The PDK used here is ASAP7 with modified .lib files: the timing, capacitance and power values were changed, while the .lef, .gds and wire RC files are unchanged. All results below are for the modified .lib, and differ from what the original PDK gives.

===== src/rtl/block_motion_ctrl.sv =====
`default_nettype none
// ============================================================================
// Module      : block_motion_ctrl
// Description : Frame-synchronous motion controller for the bouncing picture
//               block. The block advances once every FRAME_DIV frames, and
//               only after the last active pixel of a frame, so block_x and
//               block_y never change while a frame is being drawn.
//
// Ports       : pixel_clk   - pixel clock, rising edge
//               sys_rst     - asynchronous active-high reset
//               pixel_xpos  - current X position from timing generator (11b)
//               pixel_ypos  - current Y position from timing generator (11b)
//               run         - 1 = keep moving, 0 = freeze after current update
//               step_x      - X pixels per step, 0 freezes the X axis (4b)
//               step_y      - Y pixels per step, 0 freezes the Y axis (4b)
//               block_x     - block origin X (11b)
//               block_y     - block origin Y (11b)
//               h_direct    - 1 = moving right, 0 = moving left
//               v_direct    - 1 = moving down, 0 = moving up
//               pos_valid   - one-cycle pulse when block_x/block_y update
//               bounce      - one-cycle pulse, [0] X edge hit, [1] Y edge hit
//
// Revision    : 1.0 - initial release
// ============================================================================
module block_motion_ctrl #(
    parameter int H_DISP    = 1280,
    parameter int V_DISP    = 720,
    parameter int SIDE_W    = 40,
    parameter int BLOCK_W   = 97,
    parameter int FRAME_DIV = 1
) (
    input  logic        pixel_clk,
    input  logic        sys_rst,
    input  logic [10:0] pixel_xpos,
    input  logic [10:0] pixel_ypos,
    input  logic        run,
    input  logic [3:0]  step_x,
    input  logic [3:0]  step_y,
    output logic [10:0] block_x,
    output logic [10:0] block_y,
    output logic        h_direct,
    output logic        v_direct,
    output logic        pos_valid,
    output logic [1:0]  bounce
);

    // ------------------------------------------------------------------------
    // Constants
    // ------------------------------------------------------------------------
    localparam logic [10:0] c_XMIN     = 11'(SIDE_W);
    localparam logic [10:0] c_YMIN     = 11'(SIDE_W);
    localparam logic [10:0] c_XMAX     = 11'(H_DISP - SIDE_W - BLOCK_W);
    localparam logic [10:0] c_YMAX     = 11'(V_DISP - SIDE_W - BLOCK_W);
    localparam logic [10:0] c_EOF_X    = 11'(H_DISP - 1);
    localparam logic [10:0] c_EOF_Y    = 11'(V_DISP - 1);
    localparam logic [7:0]  c_DIV_LAST = 8'(FRAME_DIV - 1);

    localparam logic [2:0] c_ST_IDLE     = 3'd0;
    localparam logic [2:0] c_ST_WAIT_EOF = 3'd1;
    localparam logic [2:0] c_ST_CALC_X   = 3'd2;
    localparam logic [2:0] c_ST_CALC_Y   = 3'd3;
    localparam logic [2:0] c_ST_PUBLISH  = 3'd4;

    // ------------------------------------------------------------------------
    // One-axis move with exact clamping. Returns {hit, new_pos, new_dir}.
    // A step that reaches or passes a limit lands exactly on it and reverses
    // direction; a zero step holds position and direction unchanged.
    // ------------------------------------------------------------------------
    function automatic logic [12:0] f_axis(
        input logic [10:0] pos,
        input logic [3:0]  step,
        input logic        dir,
        input logic [10:0] lo,
        input logic [10:0] hi
    );
        logic [11:0] sum;
        logic [11:0] lo_plus;
        logic [10:0] nxt;
        logic        hit;
        logic        ndir;
        sum     = {1'b0, pos} + {8'd0, step};
        lo_plus = {1'b0, lo} + {8'd0, step};
        nxt     = pos;
        hit     = 1'b0;
        ndir    = dir;
        if (step != 4'd0) begin
            if (dir) begin
                if (sum >= {1'b0, hi}) begin
                    nxt  = hi;
                    hit  = 1'b1;
                    ndir = 1'b0;
                end else begin
                    nxt = sum[10:0];
                end
            end else begin
                if ({1'b0, pos} <= lo_plus) begin
                    nxt  = lo;
                    hit  = 1'b1;
                    ndir = 1'b1;
                end else begin
                    nxt = pos - {7'd0, step};
                end
            end
        end
        return {hit, nxt, ndir};
    endfunction

    // ------------------------------------------------------------------------
    // Signals
    // ------------------------------------------------------------------------
    logic [2:0]  r_state;
    logic [2:0]  w_state_nxt;
    logic [7:0]  r_frame_cnt;
    logic [3:0]  r_step_x;
    logic [3:0]  r_step_y;
    logic [10:0] r_nx;
    logic [10:0] r_ny;
    logic        r_nh;
    logic        r_nv;
    logic        r_bx;
    logic        r_by;
    logic [10:0] r_block_x;
    logic [10:0] r_block_y;
    logic        r_h_direct;
    logic        r_v_direct;
    logic        r_pos_valid;
    logic [1:0]  r_bounce;

    logic        w_eof;
    logic        w_last_frame;
    logic        w_latch;
    logic        w_cnt_inc;
    logic        w_cnt_clr;
    logic        w_calc_x;
    logic        w_calc_y;
    logic        w_publish;
    logic [12:0] w_ax;
    logic [12:0] w_ay;

    assign w_eof        = (pixel_xpos == c_EOF_X) && (pixel_ypos == c_EOF_Y);
    assign w_last_frame = (r_frame_cnt == c_DIV_LAST);

    // Axis results come from the published position, which is stable
    // for the whole update sequence.
    assign w_ax = f_axis(r_block_x, r_step_x, r_h_direct, c_XMIN, c_XMAX);
    assign w_ay = f_axis(r_block_y, r_step_y, r_v_direct, c_YMIN, c_YMAX);

    // ------------------------------------------------------------------------
    // FSM: state register
    // ------------------------------------------------------------------------
    always_ff @(posedge pixel_clk or posedge sys_rst) begin
        if (sys_rst) begin
            r_state <= c_ST_IDLE;
        end else begin
            r_state <= w_state_nxt;
        end
    end

    // ------------------------------------------------------------------------
    // FSM: next-state logic. Stopping takes priority over a coincident eof in
    // WAIT_EOF; once an update starts it always runs to PUBLISH.
    // ------------------------------------------------------------------------
    always_comb begin
        w_state_nxt = r_state;
        case (r_state)
            c_ST_IDLE: begin
                if (run) w_state_nxt = c_ST_WAIT_EOF;
            end
            c_ST_WAIT_EOF: begin
                if (!run) begin
                    w_state_nxt = c_ST_IDLE;
                end else if (w_eof && w_last_frame) begin
                    w_state_nxt = c_ST_CALC_X;
                end
            end
            c_ST_CALC_X:  w_state_nxt = c_ST_CALC_Y;
            c_ST_CALC_Y:  w_state_nxt = c_ST_PUBLISH;
            c_ST_PUBLISH: w_state_nxt = c_ST_WAIT_EOF;
            default:      w_state_nxt = c_ST_IDLE;
        endcase
    end

    // ------------------------------------------------------------------------
    // FSM: output decode
    // ------------------------------------------------------------------------
    always_comb begin
        w_latch   = 1'b0;
        w_cnt_inc = 1'b0;
        w_cnt_clr = 1'b0;
        w_calc_x  = 1'b0;
        w_calc_y  = 1'b0;
        w_publish = 1'b0;
        case (r_state)
            c_ST_IDLE: begin
                w_cnt_clr = 1'b1;
            end
            c_ST_WAIT_EOF: begin
                if (!run) begin
                    w_cnt_clr = 1'b1;
                end else if (w_eof) begin
                    if (w_last_frame) begin
                        w_cnt_clr = 1'b1;
                        w_latch   = 1'b1;
                    end else begin
                        w_cnt_inc = 1'b1;
                    end
                end
            end
            c_ST_CALC_X:  w_calc_x  = 1'b1;
            c_ST_CALC_Y:  w_calc_y  = 1'b1;
            c_ST_PUBLISH: w_publish = 1'b1;
            default:      w_cnt_clr = 1'b1;
        endcase
    end

    // ------------------------------------------------------------------------
    // Frame divider and step latch
    // ------------------------------------------------------------------------
    always_ff @(posedge pixel_clk or posedge sys_rst) begin
        if (sys_rst) begin
            r_frame_cnt <= 8'd0;
            r_step_x    <= 4'd0;
            r_step_y    <= 4'd0;
        end else begin
            if (w_cnt_clr) begin
                r_frame_cnt <= 8'd0;
            end else if (w_cnt_inc) begin
                r_frame_cnt <= r_frame_cnt + 8'd1;
            end
            if (w_latch) begin
                r_step_x <= step_x;
                r_step_y <= step_y;
            end
        end
    end

    // ------------------------------------------------------------------------
    // Staged results: computed in CALC_X / CALC_Y, held until PUBLISH
    // ------------------------------------------------------------------------
    always_ff @(posedge pixel_clk or posedge sys_rst) begin
        if (sys_rst) begin
            r_nx <= c_XMIN;
            r_ny <= c_YMIN;
            r_nh <= 1'b1;
            r_nv <= 1'b1;
            r_bx <= 1'b0;
            r_by <= 1'b0;
        end else begin
            if (w_calc_x) begin
                r_bx <= w_ax[12];
                r_nx <= w_ax[11:1];
                r_nh <= w_ax[0];
            end
            if (w_calc_y) begin
                r_by <= w_ay[12];
                r_ny <= w_ay[11:1];
                r_nv <= w_ay[0];
            end
        end
    end

    // ------------------------------------------------------------------------
    // Published outputs: all fields change together in the PUBLISH cycle
    // ------------------------------------------------------------------------
    always_ff @(posedge pixel_clk or posedge sys_rst) begin
        if (sys_rst) begin
            r_block_x   <= c_XMIN;
            r_block_y   <= c_YMIN;
            r_h_direct  <= 1'b1;
            r_v_direct  <= 1'b1;
            r_pos_valid <= 1'b0;
            r_bounce    <= 2'b00;
        end else begin
            r_pos_valid <= w_publish;
            r_bounce    <= w_publish ? {r_by, r_bx} : 2'b00;
            if (w_publish) begin
                r_block_x  <= r_nx;
                r_block_y  <= r_ny;
                r_h_direct <= r_nh;
                r_v_direct <= r_nv;
            end
        end
    end

    assign block_x   = r_block_x;
    assign block_y   = r_block_y;
    assign h_direct  = r_h_direct;
    assign v_direct  = r_v_direct;
    assign pos_valid = r_pos_valid;
    assign bounce    = r_bounce;

endmodule
`default_nettype wire

===== config.mk =====
export PLATFORM = asap7
export DESIGN_NAME = block_motion_ctrl
export DESIGN_NICKNAME = d
export VERILOG_FILES = /design/src/rtl/block_motion_ctrl.sv
export SDC_FILE = /design/constraint.sdc
export NUM_CORES = 1
export LEC_CHECK = 0
export BUFFER_PORTS_ARGS = -buffer_cell BUFx2_ASAP7_75t_R
export CORE_MARGIN = 1.2
export CORE_UTILIZATION = 48
export CORNER = TC
export CTS_CLUSTER_DIAMETER = 5
export DETAILED_ROUTE_END_ITERATION = 10
export GPL_TIMING_DRIVEN = 0
export PLACE_DENSITY = 0.69
export SYNTH_ARGS = -nofsm -noshare
export SYNTH_HDL_FRONTEND = slang
export SYNTH_SLANG_ARGS = --single-unit
export TC_NLDM_LIB_FILES = /design/modified/asap7sc7p5t_AO_RVT_TT_nldm_211120.lib /design/modified/asap7sc7p5t_INVBUF_RVT_TT_nldm_220122.lib /design/modified/asap7sc7p5t_OA_RVT_TT_nldm_211120.lib /design/modified/asap7sc7p5t_SIMPLE_RVT_TT_nldm_211120.lib /design/modified/asap7sc7p5t_SEQ_RVT_TT_nldm_220123.lib

===== constraint.sdc =====
# times in ps, capacitances in fF
create_clock -name pixel_clk -period 1030 [get_ports pixel_clk]
set_clock_uncertainty 20 [all_clocks]
set_input_delay 154.5 -clock pixel_clk [delete_from_list [all_inputs] [get_ports pixel_clk]]
set_output_delay 154.5 -clock pixel_clk [all_outputs]
set_load 1 [all_outputs]

===== asap7_excerpts/config.mk =====
# Some lines of asap7/config.mk
# The design's config.mk overrides what is set with ?=.
export DONT_USE_CELLS          = *x1p*_ASAP7* *xp*_ASAP7*
export DONT_USE_CELLS          += SDF* ICG*
export PLACE_DENSITY ?= 0.60
export MIN_ROUTING_LAYER       ?= M2
export MIN_CLK_ROUTING_LAYER   ?= M4
export MAX_ROUTING_LAYER       ?= M7

===== asap7_excerpts/tech.lef =====
# Some lines of asap7/lef/asap7_tech_1x_201209.lef
LAYER M2
  TYPE ROUTING ;
  DIRECTION HORIZONTAL ;
  WIDTH 0.018 ;
  PITCH 0.045 0.036 ;
END M2
LAYER M3
  TYPE ROUTING ;
  DIRECTION VERTICAL ;
  PITCH 0.036 ;
  WIDTH 0.018 ;
END M3
LAYER M4
  TYPE ROUTING ;
  DIRECTION HORIZONTAL ;
  PITCH 0.048 ;
  WIDTH 0.024 ;
END M4
LAYER M5
  TYPE ROUTING ;
  DIRECTION VERTICAL ;
  PITCH 0.048 ;
  WIDTH 0.024 ;
END M5
LAYER M6
  TYPE ROUTING ;
  DIRECTION HORIZONTAL ;
  PITCH 0.064 ;
  WIDTH 0.032 ;
END M6
LAYER M7
  TYPE ROUTING ;
  DIRECTION VERTICAL ;
  PITCH 0.064 ;
  WIDTH 0.032 ;
  TYPE ROUTING ;
  DIRECTION VERTICAL ;
END M7
# Some lines of asap7/lef/asap7sc7p5t_28_R_1x_220121a.lef
SITE asap7sc7p5t
  CLASS CORE ;
  SIZE 0.054 BY 0.270 ;
END asap7sc7p5t

===== asap7_excerpts/setRC.tcl =====
# Some lines of asap7/setRC.tcl
# Resistance in kohm and capacitance in fF, per um of wire. Final timing uses extracted values instead.
set_layer_rc -layer M2 -resistance 4.62311E-02 -capacitance 1.84542E-01
set_layer_rc -layer M3 -resistance 3.63251E-02 -capacitance 1.53955E-01
set_layer_rc -layer M4 -resistance 2.03083E-02 -capacitance 1.89434E-01
set_layer_rc -layer M5 -resistance 1.93005E-02 -capacitance 1.71593E-01
set_layer_rc -layer M6 -resistance 1.18619E-02 -capacitance 1.76146E-01
set_layer_rc -layer M7 -resistance 1.25311E-02 -capacitance 1.47030E-01
set_wire_rc -signal -resistance 3.23151E-02 -capacitance 1.73323E-01
set_wire_rc -clock -resistance 5.13971E-02 -capacitance 1.44549E-01

===== asap7_excerpts/modified/cells.lib =====
/* modified .lib (not the original values) */
/* An excerpt, not the whole library; the values are the modified ones that the flow read. Cells:
   for some kinds of gate, the type with the most total area after synthesis of the first run. Some
   cells of the worst setup path after layout of the first run are included. Delay tables are given
   for some arcs of that path, cut to the rows and columns near its slews and loads. Of an arc's
   conditions, only those that set its delay on the path are kept. The other tables are samples, cut
   to their first index points. Units and nominal conditions, the same in each file, are given once.
   Everything else is left out. */
/* /design/modified/asap7sc7p5t_AO_RVT_TT_nldm_211120.lib (modified) */
library (asap7sc7p5t_AO_RVT_TT_nldm_211120) {
  delay_model : table_lookup;
  capacitive_load_unit (1,ff);
  leakage_power_unit : "1pW";
  time_unit : "1ps";
  voltage_unit : "1V";
  nom_voltage : 0.7;
  lu_table_template (delay_template_7x7_x1) {
    variable_1 : input_net_transition;
    variable_2 : total_output_net_capacitance;
  }
  cell (AO21x1_ASAP7_75t_R) {
    area : 0.08748;
    leakage_power () {
      value : 248.733;
    }
    pin (Y) {
      direction : output;
      function : "(A1 * A2) + (B)";
      timing () {
        related_pin : "A1";
        timing_sense : positive_unate;
        timing_type : combinational;
        cell_fall (delay_template_7x7_x1) {
          index_1 ("5, 10, 20, 40");
          index_2 ("1.44, 2.88");
          values ( \
            "35.4758, 43.6797", \
            "37.7679, 45.9872", \
            "42.8332, 51.0574", \
            "51.5622, 59.8981" \
          );
        }
      }
    }
    pin (A1) {
      direction : input;
      capacitance : 0.500422;
    }
    pin (A2) {
      direction : input;
      capacitance : 0.513018;
    }
    pin (B) {
      direction : input;
      capacitance : 0.513663;
    }
  }
}
/* /design/modified/asap7sc7p5t_INVBUF_RVT_TT_nldm_220122.lib (modified) */
library (asap7sc7p5t_INVBUF_RVT_TT_nldm_211120) {
  lu_table_template (delay_template_7x7_x1) {
    variable_1 : input_net_transition;
    variable_2 : total_output_net_capacitance;
  }
  cell (BUFx2_ASAP7_75t_R) {
    area : 0.0729;
    leakage_power () {
      value : 296.044;
    }
    pin (Y) {
      direction : output;
      function : "A";
      timing () {
        related_pin : "A";
        timing_sense : positive_unate;
        timing_type : combinational;
        cell_rise (delay_template_7x7_x1) {
          index_1 ("5, 10");
          index_2 ("1.44, 2.88");
          values ( \
            "15.5966, 18.6502", \
            "17.2338, 20.2232" \
          );
        }
      }
    }
    pin (A) {
      direction : input;
      capacitance : 0.566336;
    }
  }
  cell (INVx1_ASAP7_75t_R) {
    area : 0.04374;
    leakage_power () {
      value : 60.879;
    }
    pin (Y) {
      direction : output;
      function : "!A";
      timing () {
        related_pin : "A";
        timing_sense : negative_unate;
        timing_type : combinational;
        cell_fall (delay_template_7x7_x1) {
          index_1 ("20, 40");
          index_2 ("1.44, 2.88, 5.76");
          values ( \
            "16.0492, 22.082, 33.2364", \
            "21.3871, 29.4998, 42.0588" \
          );
        }
      }
    }
    pin (A) {
      direction : input;
      capacitance : 0.471145;
    }
  }
}
/* /design/modified/asap7sc7p5t_OA_RVT_TT_nldm_211120.lib (modified) */
library (asap7sc7p5t_OA_RVT_TT_nldm_211120) {
  lu_table_template (delay_template_7x7_x1) {
    variable_1 : input_net_transition;
    variable_2 : total_output_net_capacitance;
  }
  power_lut_template (power_template_7x7_x1) {
    variable_1 : input_transition_time;
    variable_2 : total_output_net_capacitance;
  }
  cell (OA211x2_ASAP7_75t_R) {
    area : 0.11664;
    pin (Y) {
      direction : output;
      function : "(A1 * B * C) + (A2 * B * C)";
      timing () {
        related_pin : "B";
        timing_sense : positive_unate;
        timing_type : combinational;
        when : "(A1 * A2 * C)";
        cell_fall (delay_template_7x7_x1) {
          index_1 ("20, 40, 80");
          index_2 ("1.44, 2.88");
          values ( \
            "60.2037, 66.2385", \
            "71.5917, 77.5467", \
            "92.4864, 98.6065" \
          );
        }
      }
    }
    pin (A1) {
      direction : input;
      capacitance : 0.517378;
    }
    pin (A2) {
      direction : input;
      capacitance : 0.547922;
    }
    pin (B) {
      direction : input;
      capacitance : 0.417441;
    }
    pin (C) {
      direction : input;
      capacitance : 0.428721;
    }
  }
  cell (OA21x2_ASAP7_75t_R) {
    area : 0.10206;
    leakage_power () {
      value : 236.503;
    }
    pin (Y) {
      direction : output;
      function : "(A1 * B) + (A2 * B)";
      internal_power () {
        related_pin : "B";
        when : "(!A1 * A2)";
        rise_power (power_template_7x7_x1) {
          index_1 ("5, 10, 20");
          index_2 ("1.44, 2.88");
          values ( \
            "0.13044, 0.136744", \
            "0.127659, 0.133773", \
            "0.124517, 0.127347" \
          );
        }
      }
    }
    pin (A1) {
      direction : input;
      capacitance : 0.587965;
    }
    pin (A2) {
      direction : input;
      capacitance : 0.619984;
    }
    pin (B) {
      direction : input;
      capacitance : 0.607013;
    }
  }
}
/* /design/modified/asap7sc7p5t_SIMPLE_RVT_TT_nldm_211120.lib (modified) */
library (asap7sc7p5t_SIMPLE_RVT_TT_nldm_211120) {
  lu_table_template (delay_template_7x7_x1) {
    variable_1 : input_net_transition;
    variable_2 : total_output_net_capacitance;
  }
  power_lut_template (power_template_7x7_x1) {
    variable_1 : input_transition_time;
    variable_2 : total_output_net_capacitance;
  }
  cell (AND2x2_ASAP7_75t_R) {
    area : 0.08748;
    pin (Y) {
      direction : output;
      function : "(A * B)";
      timing () {
        related_pin : "B";
        timing_sense : positive_unate;
        timing_type : combinational;
        cell_rise (delay_template_7x7_x1) {
          index_1 ("40, 80, 160, 320");
          index_2 ("2.88, 5.76");
          values ( \
            "42.0504, 50.1932", \
            "50.7283, 58.9334", \
            "62.3306, 70.5891", \
            "76.7773, 85.4431" \
          );
        }
      }
    }
    pin (A) {
      direction : input;
      capacitance : 0.347995;
    }
    pin (B) {
      direction : input;
      capacitance : 0.378952;
    }
  }
  cell (AND3x1_ASAP7_75t_R) {
    area : 0.08748;
    leakage_power () {
      value : 215.626;
    }
    pin (Y) {
      direction : output;
      function : "(A * B * C)";
    }
    pin (A) {
      direction : input;
      capacitance : 0.424624;
    }
    pin (B) {
      direction : input;
      capacitance : 0.398171;
    }
    pin (C) {
      direction : input;
      capacitance : 0.397649;
    }
  }
  cell (FAx1_ASAP7_75t_R) {
    area : 0.20412;
    leakage_power () {
      value : 462.572;
    }
    pin (CON) {
      direction : output;
      function : "(!A * !B) + (!A * !CI) + (!B * !CI)";
      timing () {
        related_pin : "CI";
        timing_sense : negative_unate;
        timing_type : combinational;
        when : "(!A * B)";
        cell_rise (delay_template_7x7_x1) {
          index_1 ("20, 40");
          index_2 ("2.88, 5.76, 11.52");
          values ( \
            "36.3579, 56.8737, 97.4583", \
            "42.3038, 62.69, 103.341" \
          );
        }
      }
    }
    pin (SN) {
      direction : output;
      function : "(A * B * !CI) + (A * !B * CI) + (!A * B * CI) + (!A * !B * !CI)";
    }
    pin (A) {
      direction : input;
      capacitance : 1.42503;
    }
    pin (B) {
      direction : input;
      capacitance : 1.55743;
    }
    pin (CI) {
      direction : input;
      capacitance : 1.16568;
    }
  }
  cell (NAND2x1_ASAP7_75t_R) {
    area : 0.08748;
    leakage_power () {
      value : 211.666;
    }
    pin (Y) {
      direction : output;
      function : "(!A) + (!B)";
      timing () {
        related_pin : "B";
        timing_sense : negative_unate;
        timing_type : combinational;
        cell_rise (delay_template_7x7_x1) {
          index_1 ("10, 20, 40, 80");
          index_2 ("0.72, 1.44");
          values ( \
            "17.0722, 22.1232", \
            "22.3581, 28.1902", \
            "29.8635, 37.8207", \
            "40.5765, 51.5701" \
          );
        }
      }
      internal_power () {
        related_pin : "B";
        rise_power (power_template_7x7_x1) {
          index_1 ("5, 10");
          index_2 ("0.72, 1.44, 2.88");
          values ( \
            "0.176444, 0.183463, 0.189148", \
            "0.169503, 0.175002, 0.181363" \
          );
        }
      }
    }
    pin (A) {
      direction : input;
      capacitance : 0.881263;
    }
    pin (B) {
      direction : input;
      capacitance : 0.881395;
    }
  }
  cell (NOR2x1_ASAP7_75t_R) {
    area : 0.08748;
    leakage_power () {
      value : 98.4754;
    }
    pin (Y) {
      direction : output;
      function : "(!A * !B)";
      timing () {
        related_pin : "A";
        timing_sense : negative_unate;
        timing_type : combinational;
        cell_rise (delay_template_7x7_x1) {
          index_1 ("5, 10, 20");
          index_2 ("0.72, 1.44");
          values ( \
            "9.59102, 12.4904", \
            "11.1448, 14.0671", \
            "13.6119, 16.8636" \
          );
        }
      }
    }
    pin (A) {
      direction : input;
      capacitance : 0.911238;
    }
    pin (B) {
      direction : input;
      capacitance : 0.925634;
    }
  }
  cell (OR3x1_ASAP7_75t_R) {
    area : 0.08748;
    leakage_power () {
      value : 126.447;
    }
    pin (Y) {
      direction : output;
      function : "(A) + (B) + (C)";
      timing () {
        related_pin : "A";
        timing_sense : positive_unate;
        timing_type : combinational;
        cell_rise (delay_template_7x7_x1) {
          index_1 ("5, 10");
          index_2 ("0.72, 1.44");
          values ( \
            "17.1631, 21.1108", \
            "19.3247, 23.265" \
          );
        }
      }
    }
    pin (A) {
      direction : input;
      capacitance : 0.609254;
    }
    pin (B) {
      direction : input;
      capacitance : 0.569654;
    }
    pin (C) {
      direction : input;
      capacitance : 0.569948;
    }
  }
  cell (TIEHIx1_ASAP7_75t_R) {
    area : 0.04374;
    leakage_power () {
      value : 1.35032;
    }
    pin (H) {
      direction : output;
      function : "1";
    }
  }
  cell (XNOR2x2_ASAP7_75t_R) {
    area : 0.16038;
    leakage_power () {
      value : 425.767;
    }
    pin (Y) {
      direction : output;
      function : "(A * B) + (!A * !B)";
      timing () {
        related_pin : "A";
        timing_sense : positive_unate;
        timing_type : combinational;
        when : "B";
        cell_rise (delay_template_7x7_x1) {
          index_1 ("5, 10, 20");
          index_2 ("1.44, 2.88, 5.76");
          values ( \
            "26.366, 30.8157, 38.4571", \
            "27.7562, 32.2053, 39.8482", \
            "30.463, 34.8973, 42.5119" \
          );
        }
      }
    }
    pin (A) {
      direction : input;
      capacitance : 0.826757;
    }
    pin (B) {
      direction : input;
      capacitance : 0.799296;
    }
  }
}
/* /design/modified/asap7sc7p5t_SEQ_RVT_TT_nldm_220123.lib (modified) */
library (asap7sc7p5t_SEQ_RVT_TT_nldm_220123) {
  lu_table_template (delay_template_7x7) {
    variable_1 : input_net_transition;
    variable_2 : total_output_net_capacitance;
  }
  power_lut_template (passive_power_template_7x1) {
    variable_1 : input_transition_time;
  }
  cell (DFFASRHQNx1_ASAP7_75t_R) {
    area : 0.37908;
    leakage_power () {
      value : 528.056;
    }
    pin (QN) {
      direction : output;
      function : "IQN";
      timing () {
        related_pin : "CLK";
        timing_sense : non_unate;
        timing_type : rising_edge;
        cell_rise (delay_template_7x7) {
          index_1 ("20, 40");
          index_2 ("1.44, 2.88, 5.76");
          values ( \
            "57.2585, 65.1873, 78.3032", \
            "62.4323, 70.3712, 83.4908" \
          );
        }
      }
    }
    pin (CLK) {
      direction : input;
      capacitance : 0.407351;
      internal_power () {
        when : "(!D * !RESETN * !SETN * !QN)";
        rise_power (passive_power_template_7x1) {
          index_1 ("5, 10, 20");
          values ( \
            "0.242983, 0.240338, 0.235897" \
          );
        }
      }
    }
    pin (D) {
      direction : input;
      capacitance : 0.494278;
    }
    pin (RESETN) {
      direction : input;
      capacitance : 0.651015;
    }
    pin (SETN) {
      direction : input;
      capacitance : 0.949916;
    }
    ff (IQN,IQNN) {
      clear : "!SETN";
      clocked_on : "CLK";
      next_state : "!D";
      preset : "!RESETN";
    }
  }
}

(results with the modified .lib)
After elaboration in Yosys (flattened, before gate mapping)
Cells that the tools add are included.
- reduce and logical (&&, ||, !) cells: 9
- add/subtract/negate cells: 7
- mux-type cells: 42
- equal/unequal tests: 8
- magnitude comparators: 4
- operator list (kind ; count):
    2-to-1 mux 11 bit ; 8
    2-to-1 mux 1 bit ; 26
    adder 11 x 4 -> 12 bit ; 2
    less-or-equal comparator 11 x 7 -> 1 bit ; 2
    subtractor 11 x 4 -> 11 bit ; 2
    2-to-1 mux 8 bit ; 2
    case mux 3 bit (5 select lines) ; 1
    adder 6 x 4 -> 7 bit, first input constant ; 2
    >= comparator 12 x 10 -> 1 bit, second input constant ; 1
    >= comparator 12 x 11 -> 1 bit, second input constant ; 1
    == test 11 x 10 -> 1 bit, second input constant ; 1
    == test 11 bit, second input constant ; 1
    2-to-1 mux 3 bit ; 3
    adder 8 x 1 -> 8 bit, second input constant ; 1
    logical NOT 8 bit ; 1
    nonzero test 4 bit ; 2
    == test 3 x 2 -> 1 bit, second input constant ; 2
    == test 3 x 1 -> 1 bit, second input constant ; 1
    == test 3 bit, second input constant ; 1
    logical NOT 3 bit ; 1
    != test 3 bit, second input constant ; 1
    OR reduction 3 bit ; 1
    logical AND 1 bit ; 2
    2-to-1 mux 2 bit ; 1
    other kinds (4) ; 4
- input bits: 33
- logic and storage cells: 86
- register bits: 72
- output and inout port bits: 27

Depth between registers and ports, before layout
Gate-level depths: netlist of the first run.
- word-level depth: 7
- mapped depth: 12
- gate-level depth less buffers: 12

Worst setup path before layout of the first run
OpenSTA, ideal clock, no wires.
- kind: input -> register
- start point: input port pixel_ypos[0]
- end point: register r_frame_cnt[7]
- library setup time: 17.8 ps
- required time: 992.2 ps
- arrival time: 541.5 ps
- stages: 8
- slack: 450.7 ps
- cells stage by stage: AND4x1 > NAND2x1 > OR5x1 > OR5x1 > OR3x1 > OR4x1 > XOR2x2 > AND2x2
- cells in the longest elaborated chain, start to end: 6
- elaborated cells between the ends (all ways): 10
- classes of those cells: 1 x eq/ne; 7 x mux; 2 x reduce/logical
- ends and longest elaborated chain (element ; RTL line ; source):
    start, declared ; 35 ; input logic [10:0] pixel_ypos,
    == test 11 x 10 -> 1 bit (*) ; 140 ; assign w_eof = (pixel_xpos == c_EOF_X) && (pixel_ypos == c_EOF_Y);
    logical AND 1 bit (*) ; 140 ;
    2-to-1 mux 1 bit ; 200 ; end else if (w_eof) begin
    2-to-1 mux 1 bit ; 198 ; if (!run) begin
    case mux 1 bit (2 select lines) or 2-to-1 mux 1 bit (tied branches) ; 193 ; case (r_state)
    2-to-1 mux 8 bit or nonzero test 2 bit (tied branches) ; n/a ;
    end signal, assigned ; 228 ; r_frame_cnt <= r_frame_cnt + 8'd1;
    end, declared ; 113 ; logic [7:0] r_frame_cnt;
Mark *: on every way between the ends. The rest lies on a longest branch, timed or not.
A chain may end at the register's enable or synchronous reset.

Worst setup path in the final report of the first run
- start point: register r_step_y[0]
- end point: register r_ny[8]
- cells in the longest elaborated chain, start to end: 5
- elaborated cells between the ends (all ways): 10
- classes of those cells: 3 x add/sub; 2 x order compare; 4 x mux; 1 x reduce/logical
- ends and longest elaborated chain (element ; RTL line ; source):
    start, declared ; 115 ; logic [3:0] r_step_y;
    start signal, assigned ; 232 ; r_step_y <= step_y;
    adder 11 x 4 -> 12 bit or adder 6 x 4 -> 7 bit (tied branches) ; 81, 82 ;
    >= comparator 12 x 10 -> 1 bit or less-or-equal comparator 11 x 7 -> 1 bit (tied branches) ; 88, 96 ;
    2-to-1 mux 11 bit, on equally long branches ; 88, 96 ;
    2-to-1 mux 11 bit ; 87 ; if (dir) begin
    2-to-1 mux 11 bit (*) ; 86 ; if (step != 4'd0) begin
    end signal, assigned ; 243 ; r_ny <= c_YMIN;
    end signal, assigned ; 256 ; r_ny <= w_ay[11:1];
    end, declared ; 117 ; logic [10:0] r_ny;
Marks and branches as above.

Cells and area after synthesis of the first run, for the excerpt's cell types
- instances and area (library cell ; count ; total area (sq um)):
    DFFASRHQNx1 ; 72 ; 27.294
    OA21x2 ; 50 ; 5.103
    NAND2x1 ; 55 ; 4.811
    AO21x1 ; 48 ; 4.199
    XNOR2x2 ; 24 ; 3.849
    AND3x1 ; 32 ; 2.799
    BUFx2 ; 36 ; 2.624
    INVx1 ; 56 ; 2.449
    OA211x2 ; 17 ; 1.983
    AND2x2 ; 22 ; 1.925
    FAx1 ; 6 ; 1.225
    OR3x1 ; 14 ; 1.225
    NOR2x1 ; 10 ; 0.875
    TIEHIx1 ; 1 ; 0.044
    other types (26) ; 118 ; 15.236
    total ; 561 ; 75.641

Slew, load and delay along the final worst setup path of the first run
Loads are pin plus wire capacitance. Wire resistance can move a delay away from a plain table lookup.
- kind: register -> register
- clock arrival at the launching flip-flop: 58.2 ps
- arcs (library cell ; arc ; edge in and out ; input wire delay (ps) ; slew at the input (ps) ; load capacitance (fF) ; arc delay (ps) ; arrival at the output (ps)):
    DFFASRHQNx1 ; CLK->QN ; rise->rise ; 0.0 ; 20.1 ; 3.16 ; 66.4 ; 124.6
    INVx1 ; A->Y ; rise->fall ; 0.2 ; 39.2 ; 2.36 ; 26.3 ; 151.0
    NAND2x1 ; B->Y ; fall->rise ; 0.1 ; 30.3 ; 1.33 ; 32.1 ; 183.2
    FAx1 ; CI->CON ; rise->fall ; 0.1 ; 45.4 ; 1.35 ; 27.2 ; 210.5
    FAx1 ; CI->CON ; fall->rise ; 0.1 ; 35.5 ; 3.33 ; 44.1 ; 254.7
    NAND2x1 ; B->Y ; rise->fall ; 0.3 ; 72.5 ; 0.68 ; 25.4 ; 280.4
    AO21x1 ; A2->Y ; fall->fall ; 0.1 ; 31.7 ; 0.55 ; 39.8 ; 320.2
    AO21x1 ; A1->Y ; fall->fall ; 0.0 ; 15.4 ; 1.71 ; 41.9 ; 362.2
    OAI21x1 ; A1->Y ; fall->rise ; 0.1 ; 26.9 ; 6.66 ; 60.6 ; 423.0
    AND2x2 ; B->Y ; rise->rise ; 0.9 ; 100.4 ; 4.01 ; 56.7 ; 480.6
    NAND2x1 ; A->Y ; rise->fall ; 0.6 ; 32.2 ; 1.12 ; 23.2 ; 504.4
    OA211x2 ; B->Y ; fall->fall ; 0.0 ; 22.3 ; 0.87 ; 59.1 ; 563.6
    AOI211x1 ; B->Y ; fall->rise ; 0.0 ; 20.0 ; 0.53 ; 24.2 ; 587.9
- arrival time: 587.9 ps
- required time: 1048.6 ps
- slack: 460.7 ps

(results with the modified .lib)
==> flow_summary.json, run 1 <==
{
  "status": "finished clean",
  "cpPeakStageDelay_ps": 66,
  "crit_path_frequent_cell": "NAND2x1",
  "post_cts_resized": 0,
  "wl_m4_um": 149,
  "insertion_delay_ps": 58,
  "hold_start": "r_by",
  "drt-m2-wl_um": 664,
  "yosysWarningCount": 1,
  "finalHoldViolations": 0,
  "r2r_setup_slack_ps": 461,
  "synth-seq-cells": 72,
  "final_area_um2": 87.92,
  "min_path_type": "flip-flop to flip-flop",
  "drive_above_1_share_pct": 37.99,
  "die-area_um2": 223.6,
  "die_h_um": 14.95,
  "worst_slack_ps": 460.7,
  "slew_viol_final": 0,
  "grt_pass1_wl_mm": 2.575,
  "fin_crit_ps": 569.3,
  "r2r_start": "r_step_y[0]",
  "die_w_um": 14.95,
  "place_worst_setup_slack_ps": 421.4,
  "dp_cells": 782,
  "fin_cells": 798,
  "crit_path_start_kind": "flip-flop",
  "p_leak_uw": 0.1490,
  "coreArea_um2": 151.6,
  "drcViolationCount": 0,
  "numCtsBuffers": 9,
  "cts.hold.buffers_added": 0,
  "dr.pass1.iters": 4,
  "criticalPathCategory": "flip-flop to flip-flop",
  "antennaDiodeCount": 0,
  "layout_common_cells": "BUFx2, DFFASRHQNx1, TIEHIx1, INVx1, NAND2x1",
  "syn_area_um2": 75.64,
  "async_reset_ff_share_pct": 100.0,
  "whs_path_depth": 1,
  "place_congestion": 0.5563,
  "synthFlopType": "DFFASRHQNx1",
  "rsz0062_at_grt": "no",
  "nNetsFinal": 742,
  "grt_start_max_net_pins": 41,
  "grtUsageTotal_pct": 8.798,
  "synth.avg_cell_area_um2": 0.1348,
  "maxCapViolCount": 0,
  "dr_wl_m3_um": 756,
  "worstReg2RegEnd": "r_ny[8]",
  "cts_setup_buffers": 0,
  "syn_inst": 561,
  "via_per_inst": 7.175,
  "worstPathArrival_ps": 588,
  "cts_sinks": 72,
  "io_pins": 60,
  "ant_nets": 0,
  "worstPathMaxFanout": 9,
  "wl_per_cell_um": 2.016,
  "dpl_cell_area_um2": 86.02,
  "powerDensity_nw_per_um2": 1094,
  "maxSlewHeadroom_pct": 58.91,
  "ys_types": 40,
  "grt_pass1_vias": 5218,
  "reg2regPathDepth": 12,
  "ys_seq_area_share_pct": 36.08,
  "cp_slowest_cell": "DFFASRHQNx1",
  "vias": 5726,
  "fin_setup_tns_ps": 0,
  "worstMarginPinSlew_ps": 131.5,
  "cts.htree.levels": 3,
  "cts_buffer_depth": 2,
  "root_buffer": "BUFx4",
  "path_clk_slew_ps": 21,
  "first_iter_violations": 124,
  "dp_hpwl_mm": 1.220,
  "gr-total-overflow": 0,
  "cts_tree": "built",
  "area_delta_synth_final_pct": 16.23,
  "io_buffers": 59,
  "finalWirelength_mm": 1.609,
  "crit_chain": "INVx1, NAND2x1, FAx1, FAx1, NAND2x1, AO21x1, AO21x1, OAI21x1, AND2x2, NAND2x1, OA211x2, AOI211x1",
  "end_kind": "flip-flop",
  "min_to": "bounce[1]",
  "final_common_cell": "BUFx2",
  "crit_required_ps": 1049,
  "min_period_over_period_pct": 55.27,
  "num_rows": 45,
  "start_util_pct": 49.91,
  "setup_viol": 0,
  "max-vdd-ir-drop_uv": 467.7,
  "fmax_ghz": 1.757
}
## area by class of cell
cell class	instances	area, µm²
multi-input combinational	389	42.73
clock buffer	13	1.677
inverter	61	2.770
sequential	72	27.29
tie	72	3.149
clock inverter	3	0.2187
timing repair buffer	60	4.622
buffer	38	2.829
fill	866	63.64
tap	90	2.624
## how the worst max path moves through the flow
stage                  startpoint             end  depth (start not counted)
finish                r_step_y[0]         r_ny[8]                         12
global route          r_step_y[0]         r_ny[8]                         12
CTS                   r_step_y[0]         r_ny[8]                         12
detailed placement  pixel_ypos[0]  r_frame_cnt[7]                          9
global placement    pixel_ypos[0]  r_frame_cnt[7]                          9
floorplan           pixel_ypos[0]  r_frame_cnt[7]                          8
## report_power, final
part | total [µW] | switching (µW) | internal, µW
logic | 6.31 | 4.49 | 1.69
clock network | 49.2 | 28.9 | 20.4
registers | 40.6 | 0.0958 | 40.5
total | 96.2 | 33.5 | 62.5
## registers in the layout, summed over array words and instances, names as in the netlist
register     flops
h_direct         1
block_x         11
r_bx             1
r_step_y         4
r_frame_cnt      8
bounce           2
r_nh             1
r_ny            11
r_nx            11
v_direct         1
r_by             1
pos_valid        1
r_nv             1
r_step_x         4
block_y         11
r_state          3
## layer usage
metal | track usage [%] | part of all wire [%]
M7 | 0 | 0
M3 | 16.81 | 47
M4 | 2.332 | 9.3
M2 | 21.58 | 41
M6 | 0 | 0
M5 | 2.320 | 2.4
## stage by stage
step / power (µW) / utilization [%] / hold slack, ps
global placement: 47.70 / 56.53 / 34.44
detailed placement: 48.12 / 56.76 / 34.90
global route: 100.1 / 58.01 / 34.99
CTS: 96.96 / 58.01 / 32.34
finish: 96.16 / 58.01 / 32.60
floorplan: 45.74 / - / 31.99
## cells by family after synthesis
kind of cell	count (synthesis)	synth area share, %
other cells	1	0.05783
xor+xnor	30	6.380
fa+ha+maj	11	2.487
compound gates	180	27.41
simple gates	168	20.22
flops	72	36.08
buf+inv	99	7.363
## worst max-delay path, delay by kind of cell (launching register included)
kind | cells | cell delay (ps)
flops | 1 | 66
buf+inv | 1 | 26
compound gates | 5 | 226
fa+ha+maj | 2 | 71
simple gates | 4 | 137
## Yosys cell counts, types with 7 or more instances
cell type | number | area, µm²
DFFASRHQNx1 | 72 | 27.29
INVx1 | 56 | 2.449
NAND2x1 | 55 | 4.811
OA21x2 | 50 | 5.103
AO21x1 | 48 | 4.199
BUFx2 | 36 | 2.624
AND3x1 | 32 | 2.799
XNOR2x2 | 24 | 3.849
AND2x2 | 22 | 1.925
OA211x2 | 17 | 1.983
OAI21x1 | 17 | 1.983
OR3x1 | 14 | 1.225
OR2x2 | 12 | 1.050
AOI21x1 | 11 | 1.283
NOR2x1 | 10 | 0.8748
AND4x1 | 7 | 0.7144
Note: power is estimated with default switching activity, not from simulation.
==> inputs of run 2 (changes only) <==
--- a/config.mk
+++ b/config.mk
@@ -12,7 +12,7 @@
 export CTS_CLUSTER_DIAMETER = 5
 export DETAILED_ROUTE_END_ITERATION = 10
 export GPL_TIMING_DRIVEN = 0
-export PLACE_DENSITY = 0.69
+export PLACE_DENSITY = 0.71
 export SYNTH_ARGS = -nofsm -noshare
 export SYNTH_HDL_FRONTEND = slang
 export SYNTH_SLANG_ARGS = --single-unit
==> constraint.sdc (replaced) <==
# times in ps, capacitances in fF
create_clock -name pixel_clk -period 500 [get_ports pixel_clk]
set_clock_uncertainty 20 [all_clocks]
set_input_delay 75 -clock pixel_clk [delete_from_list [all_inputs] [get_ports pixel_clk]]
set_output_delay 75 -clock pixel_clk [all_outputs]
set_load 1 [all_outputs]
(results with the modified .lib)
==> run 2 against run 1 <==
Against the previous run: the run now ends with setup timing unresolved; critical path type unchanged; via count increased by 3.0%; maximum frequency increased by 12%; power increased by 99%; final area increased by 4.7%; largest cell class unchanged.
==> flow_summary.json, run 2 (synthesized netlist as in run 1, its figures left out) <==
{
  "first_iter_violations": 130,
  "wl_per_cell_um": 1.962,
  "cp_slowest_cell": "AO32x1",
  "crit_path_start_kind": "flip-flop",
  "rsz0062_at_grt": "yes",
  "violations": "setup timing",
  "gr-total-overflow": 0,
  "cts_tree": "built",
  "status": "complete, but fails checks",
  "seqPwrFrac_pct": 43.6,
  "worstPathMaxFanout": 4,
  "min_period_over_period_pct": 102.0,
  "insertion_delay_ps": 58,
  "numCtsBuffers": 9,
  "p_clk_share_pct": 49.6,
  "path_clk_slew_ps": 22,
  "drive_above_1_share_pct": 42.17,
  "io_buffers": 59,
  "worstMarginPinSlew_ps": 128.5,
  "vias": 5898,
  "cts_buffer_depth": 2,
  "grt_pass1_vias": 5339,
  "grtUsageTotal_pct": 8.950,
  "root_buffer": "BUFx4",
  "io_pins": 60,
  "via_per_inst": 7.047,
  "slew_viol_final": 0,
  "end_kind": "flip-flop",
  "pwr-share-comb_pct": 6.7,
  "swShare_pct": 36.71,
  "max-vdd-ir-drop_uv": 858.2,
  "criticalPathCategory": "flip-flop to flip-flop",
  "die_h_um": 14.95,
  "finalHoldViolations": 0,
  "p_leak_uw": 0.1683,
  "reg2regPathDepth": 10,
  "worst_slack_ps": -10.07,
  "intPower_uw": 121.1,
  "grt_start_max_net_pins": 41,
  "dr.pass1.iters": 4,
  "start_util_pct": 49.91,
  "fin_util_pct": 60.74,
  "num_rows": 45,
  "die-area_um2": 223.6,
  "final_common_cell": "BUFx2",
  "setup_viol": 5,
  "cts.htree.levels": 3,
  "drcViolationCount": 0,
  "dp_hpwl_mm": 1.195,
  "r2r_setup_slack_ps": -10,
  "crit_required_ps": 517,
  "ant_nets": 0,
  "layout_common_cells": "BUFx2, DFFASRHQNx1, TIEHIx1, INVx1, NAND2x1",
  "coreArea_um2": 151.6,
  "die_w_um": 14.95,
  "maxSlewHeadroom_pct": 59.84,
  "nNetsFinal": 781,
  "maxCapViolCount": 0,
  "min_path_type": "input pin to async pin",
  "crit_chain": "OR2x2, FAx1, BUFx3, XNOR2x2, AND2x2, AO211x2, AO32x1, AO21x1, OA211x2, OAI22x1",
  "area_delta_synth_final_pct": 21.70,
  "worstPathArrival_ps": 527,
  "cpPeakStageDelay_ps": 64,
  "switchingPower_uw": 70.32,
  "fmax_ghz": 1.961,
  "grt_pass1_wl_mm": 2.640,
  "powerDensity_nw_per_um2": 2081,
  "place_congestion": 0.5585,
  "place_worst_setup_slack_ps": -48.88,
  "antennaDiodeCount": 0,
  "finalWirelength_mm": 1.642,
  "cts_sinks": 72,
  "fin_crit_ps": 510.1
}
-- run 2: cell types whose count changed in the layout (fill, tap and decap cells not counted), sizes merged --
| cell | previous run | this run |
|---|---|---|
| BUF | 111 | 148 |
| CKINVDC | 0 | 2 |
-- run 2: critical path, delay by kind of cell (launching register included) --
family | cells | cell delay, ps
buffers and inverters | 1 | 28
AND/OR/NAND/NOR | 2 | 67
flip-flops | 1 | 60
XOR/XNOR | 1 | 42
adder cells (fa/ha/maj) | 1 | 38
AO/OA/AOI/OAI | 5 | 233
-- run 2: worst paths after layout --
path                       startpoint          end
hold / removal                sys_rst  r_step_x[1]
setup reg to reg           block_y[0]      r_ny[5]
setup / recovery           block_y[0]      r_ny[5]
min in group pixel_clk      step_y[0]  r_step_y[0]
hold reg to reg                  r_by    bounce[1]
max in group asynchronous     sys_rst   block_y[3]
-- run 2: per-stage QoR --
step | power (µW) | TNS, ps | area (µm²) | hold WS (ps) | cells
floorplan | 94.09 | -59.60 | 78.94 | 31.99 | 632
global placement | 98.09 | -557.9 | 85.86 | 34.39 | 781
detailed placement | 98.97 | -527.0 | 86.21 | 35.67 | 782
CTS | 193.6 | -56.39 | 91.21 | 22.29 | 828
global route | 200.5 | -119.0 | 92.06 | 21.78 | 837
finish | 191.5 | -22.12 | 92.06 | 18.89 | 837
-- run 2: area by class of cell --
| class | instances | area, µm² |
|---|---|---|
| tie cells | 72 | 3.149 |
| multi-input cells | 389 | 43.00 |
| well taps | 90 | 2.624 |
| fillers | 849 | 59.50 |
| repair buffers | 99 | 8.092 |
| inverters | 61 | 2.814 |
| clock buffers | 11 | 1.239 |
| plain buffers | 38 | 2.931 |
| flip-flops and latches | 72 | 27.29 |
| clock inverters | 5 | 0.9185 |
-- run 2: what timing repair did --
| item | CTS | global route |
|---|---|---|
| setup endpoints to repair | 17 | 15 |
| resized for setup | 5 | 4 |
| gates cloned | 0 | 0 |
| setup buffers | 30 | 10 |
| pin swaps | 20 | 26 |
| hold buffers | 0 | 0 |
-- run 2: power by group through the flow --
stage                     registers, µW  clock network [µW]  logic (µW)
after floorplan                    86.2                   0        7.85
after global placement             86.3                   0        11.8
after detailed placement           86.3                   0        12.7
after CTS                          83.6                97.3        12.7
after global routing               83.5                 103        14.1
final                              83.6                95.0        12.9
-- run 2: per-layer routing --
layer	global-route usage [%]	routed length [µm]	up-vias
M1	-	-	2219
M2	21.63	631	3287
M3	17.29	799	361
M4	2.680	181	31
M5	2.121	29	0
M6	0	0	0
M7	0	0	-
==> inputs of run 3 (changes only) <==
--- a/config.mk
+++ b/config.mk
@@ -12,6 +12,7 @@
 export CTS_CLUSTER_DIAMETER = 5
 export DETAILED_ROUTE_END_ITERATION = 10
 export GPL_TIMING_DRIVEN = 0
+export MAX_ROUTING_LAYER = M5
 export PLACE_DENSITY = 0.71
 export SYNTH_ARGS = -nofsm -noshare
 export SYNTH_HDL_FRONTEND = slang
(results with the modified .lib)
==> run 3 against run 2 <==
Against the previous run: the flow still finishes with violations (setup timing); clock power about the same; global-route usage increased by 2.7 points; core utilization unchanged; highest routed layer unchanged.
==> flow_summary.json, run 3 (synthesized netlist as in run 1, its figures left out) <==
{
  "status": "complete, but fails checks",
  "violations": "setup timing",
  "die-area_um2": 223.6,
  "grt_pass1_vias": 5347,
  "finalWirelength_mm": 1.647,
  "swShare_pct": 36.81,
  "finalPower_uw": 191.8,
  "slew_viol_final": 0,
  "worstPathMaxFanout": 4,
  "switchingPower_uw": 70.60,
  "start_util_pct": 49.91,
  "cp_slowest_cell": "AO32x1",
  "num_rows": 45,
  "worst_slack_ps": -10.81,
  "maxCapViolCount": 0,
  "criticalPathCategory": "flip-flop to flip-flop",
  "maxSlewHeadroom_pct": 59.47,
  "fin_util_pct": 60.74,
  "grt_pass1_wl_mm": 2.640,
  "fmax_ghz": 1.958,
  "crit_path_start_kind": "flip-flop",
  "p_leak_uw": 0.1683,
  "num-fill-cells": 849,
  "cts_tree": "built",
  "cts_buffer_depth": 2,
  "layout_common_cells": "BUFx2, DFFASRHQNx1, TIEHIx1, INVx1, NAND2x1",
  "crit_required_ps": 518,
  "dp_hpwl_mm": 1.195,
  "die_w_um": 14.95,
  "holdWs_ps": 18.80,
  "intPower_uw": 121.0,
  "drcViolationCount": 0,
  "cts.htree.levels": 3,
  "gr-total-overflow": 0,
  "min_path_type": "input pin to async pin",
  "ant_nets": 0,
  "p_clk_share_pct": 49.7,
  "seqPwrFrac_pct": 43.6,
  "numCtsBuffers": 9,
  "pwr-share-comb_pct": 6.7,
  "worstPathArrival_ps": 528,
  "min_period_over_period_pct": 102.2,
  "cts_sinks": 72,
  "fin_crit_ps": 510.8,
  "io_buffers": 59,
  "grtUsageTotal_pct": 11.66,
  "first_iter_violations": 137,
  "nNetsFinal": 781,
  "grt_start_max_net_pins": 41,
  "wl_per_cell_um": 1.968,
  "dr.pass1.iters": 4,
  "coreArea_um2": 151.6,
  "critical-path-top-delay-family": "compound AO/OA/AOI/OAI gates",
  "drive_above_1_share_pct": 42.17,
  "end_kind": "flip-flop",
  "die_h_um": 14.95,
  "path_clk_slew_ps": 22,
  "via_per_inst": 7.074,
  "finalHoldViolations": 0,
  "crit_chain": "OR2x2, FAx1, BUFx3, XNOR2x2, AND2x2, AO211x2, AO32x1, AO21x1, OA211x2, OAI22x1",
  "max-vdd-ir-drop_uv": 853.6,
  "final_common_cell": "BUFx2",
  "crit_buf_inv": 1,
  "insertion_delay_ps": 58,
  "vias": 5921,
  "setup_viol": 6,
  "cpPeakStageDelay_ps": 64,
  "rsz0062_at_grt": "yes",
  "area_delta_synth_final_pct": 21.70,
  "worstMarginPinSlew_ps": 129.7,
  "root_buffer": "BUFx4",
  "fin_setup_tns_ps": -25.12,
  "place_congestion": 0.6358,
  "antennaDiodeCount": 0,
  "powerDensity_nw_per_um2": 2084,
  "io_pins": 60
}
[run 3: cell counts in the layout (fill, tap and decap cells not counted)]
Identical to the previous run, type by type.
[run 3: routing by layer]
metal  vias up  routed length [µm]  global-route usage, %
M6           0                   0                      -
M7           -                   0                      -
M1        2219                   -                      -
M5           0                  32                  2.175
M4          37                 160                  2.158
M2        3308                 657                  22.22
M3         357                 797                  17.20
[run 3: final cells by class]
class	instances	area, µm²	area share [%]
buffer	38	2.931	3.183
clock buffer	11	1.239	1.346
clock inverter	5	0.9185	0.9978
inverter	61	2.814	3.057
multi-input combinational	389	43.00	46.71
sequential	72	27.29	29.65
tap	90	2.624	2.851
tie	72	3.149	3.421
timing repair buffer	99	8.092	8.790
[run 3: power by group through the flow]
stage	Combinational, µW	Sequential (µW)	Clock [µW]
floorplan	7.85	86.2	0
global placement	11.8	86.3	0
detailed placement	12.7	86.3	0
CTS	12.7	83.6	97.3
global route	14.0	83.5	103
finish	12.9	83.6	95.3
[run 3: metrics by stage]
step / setup slack [ps] / cell area, µm² / cells
floorplan: -11.65 / 78.94 / 632
global placement: -49.99 / 85.86 / 781
detailed placement: -48.93 / 86.21 / 782
CTS: -14.58 / 91.21 / 828
global route: -21.90 / 92.06 / 837
finish: -10.81 / 92.06 / 837
[run 3: what timing repair did]
action | 4_1_cts | 5_1_grt
setup buffers | 30 | 10
pin swaps | 20 | 26
hold buffers | 0 | 0
resized for setup | 5 | 4
setup endpoints to repair | 17 | 15
[run 3: path summary, 6_finish.rpt]
kind / cells past startpoint / to / slack, ps / from
worst min-delay path: 2 / r_step_x[1] / 19 / sys_rst
worst max register to register: 10 / r_ny[5] / -11 / block_y[0]
worst max-delay path: 10 / r_ny[5] / -11 / block_y[0]
min in group pixel_clk: 2 / r_step_y[0] / 28 / step_y[0]
max in group asynchronous: 3 / r_ny[5] / 333 / sys_rst
worst min register to register: 1 / bounce[1] / 35 / r_by
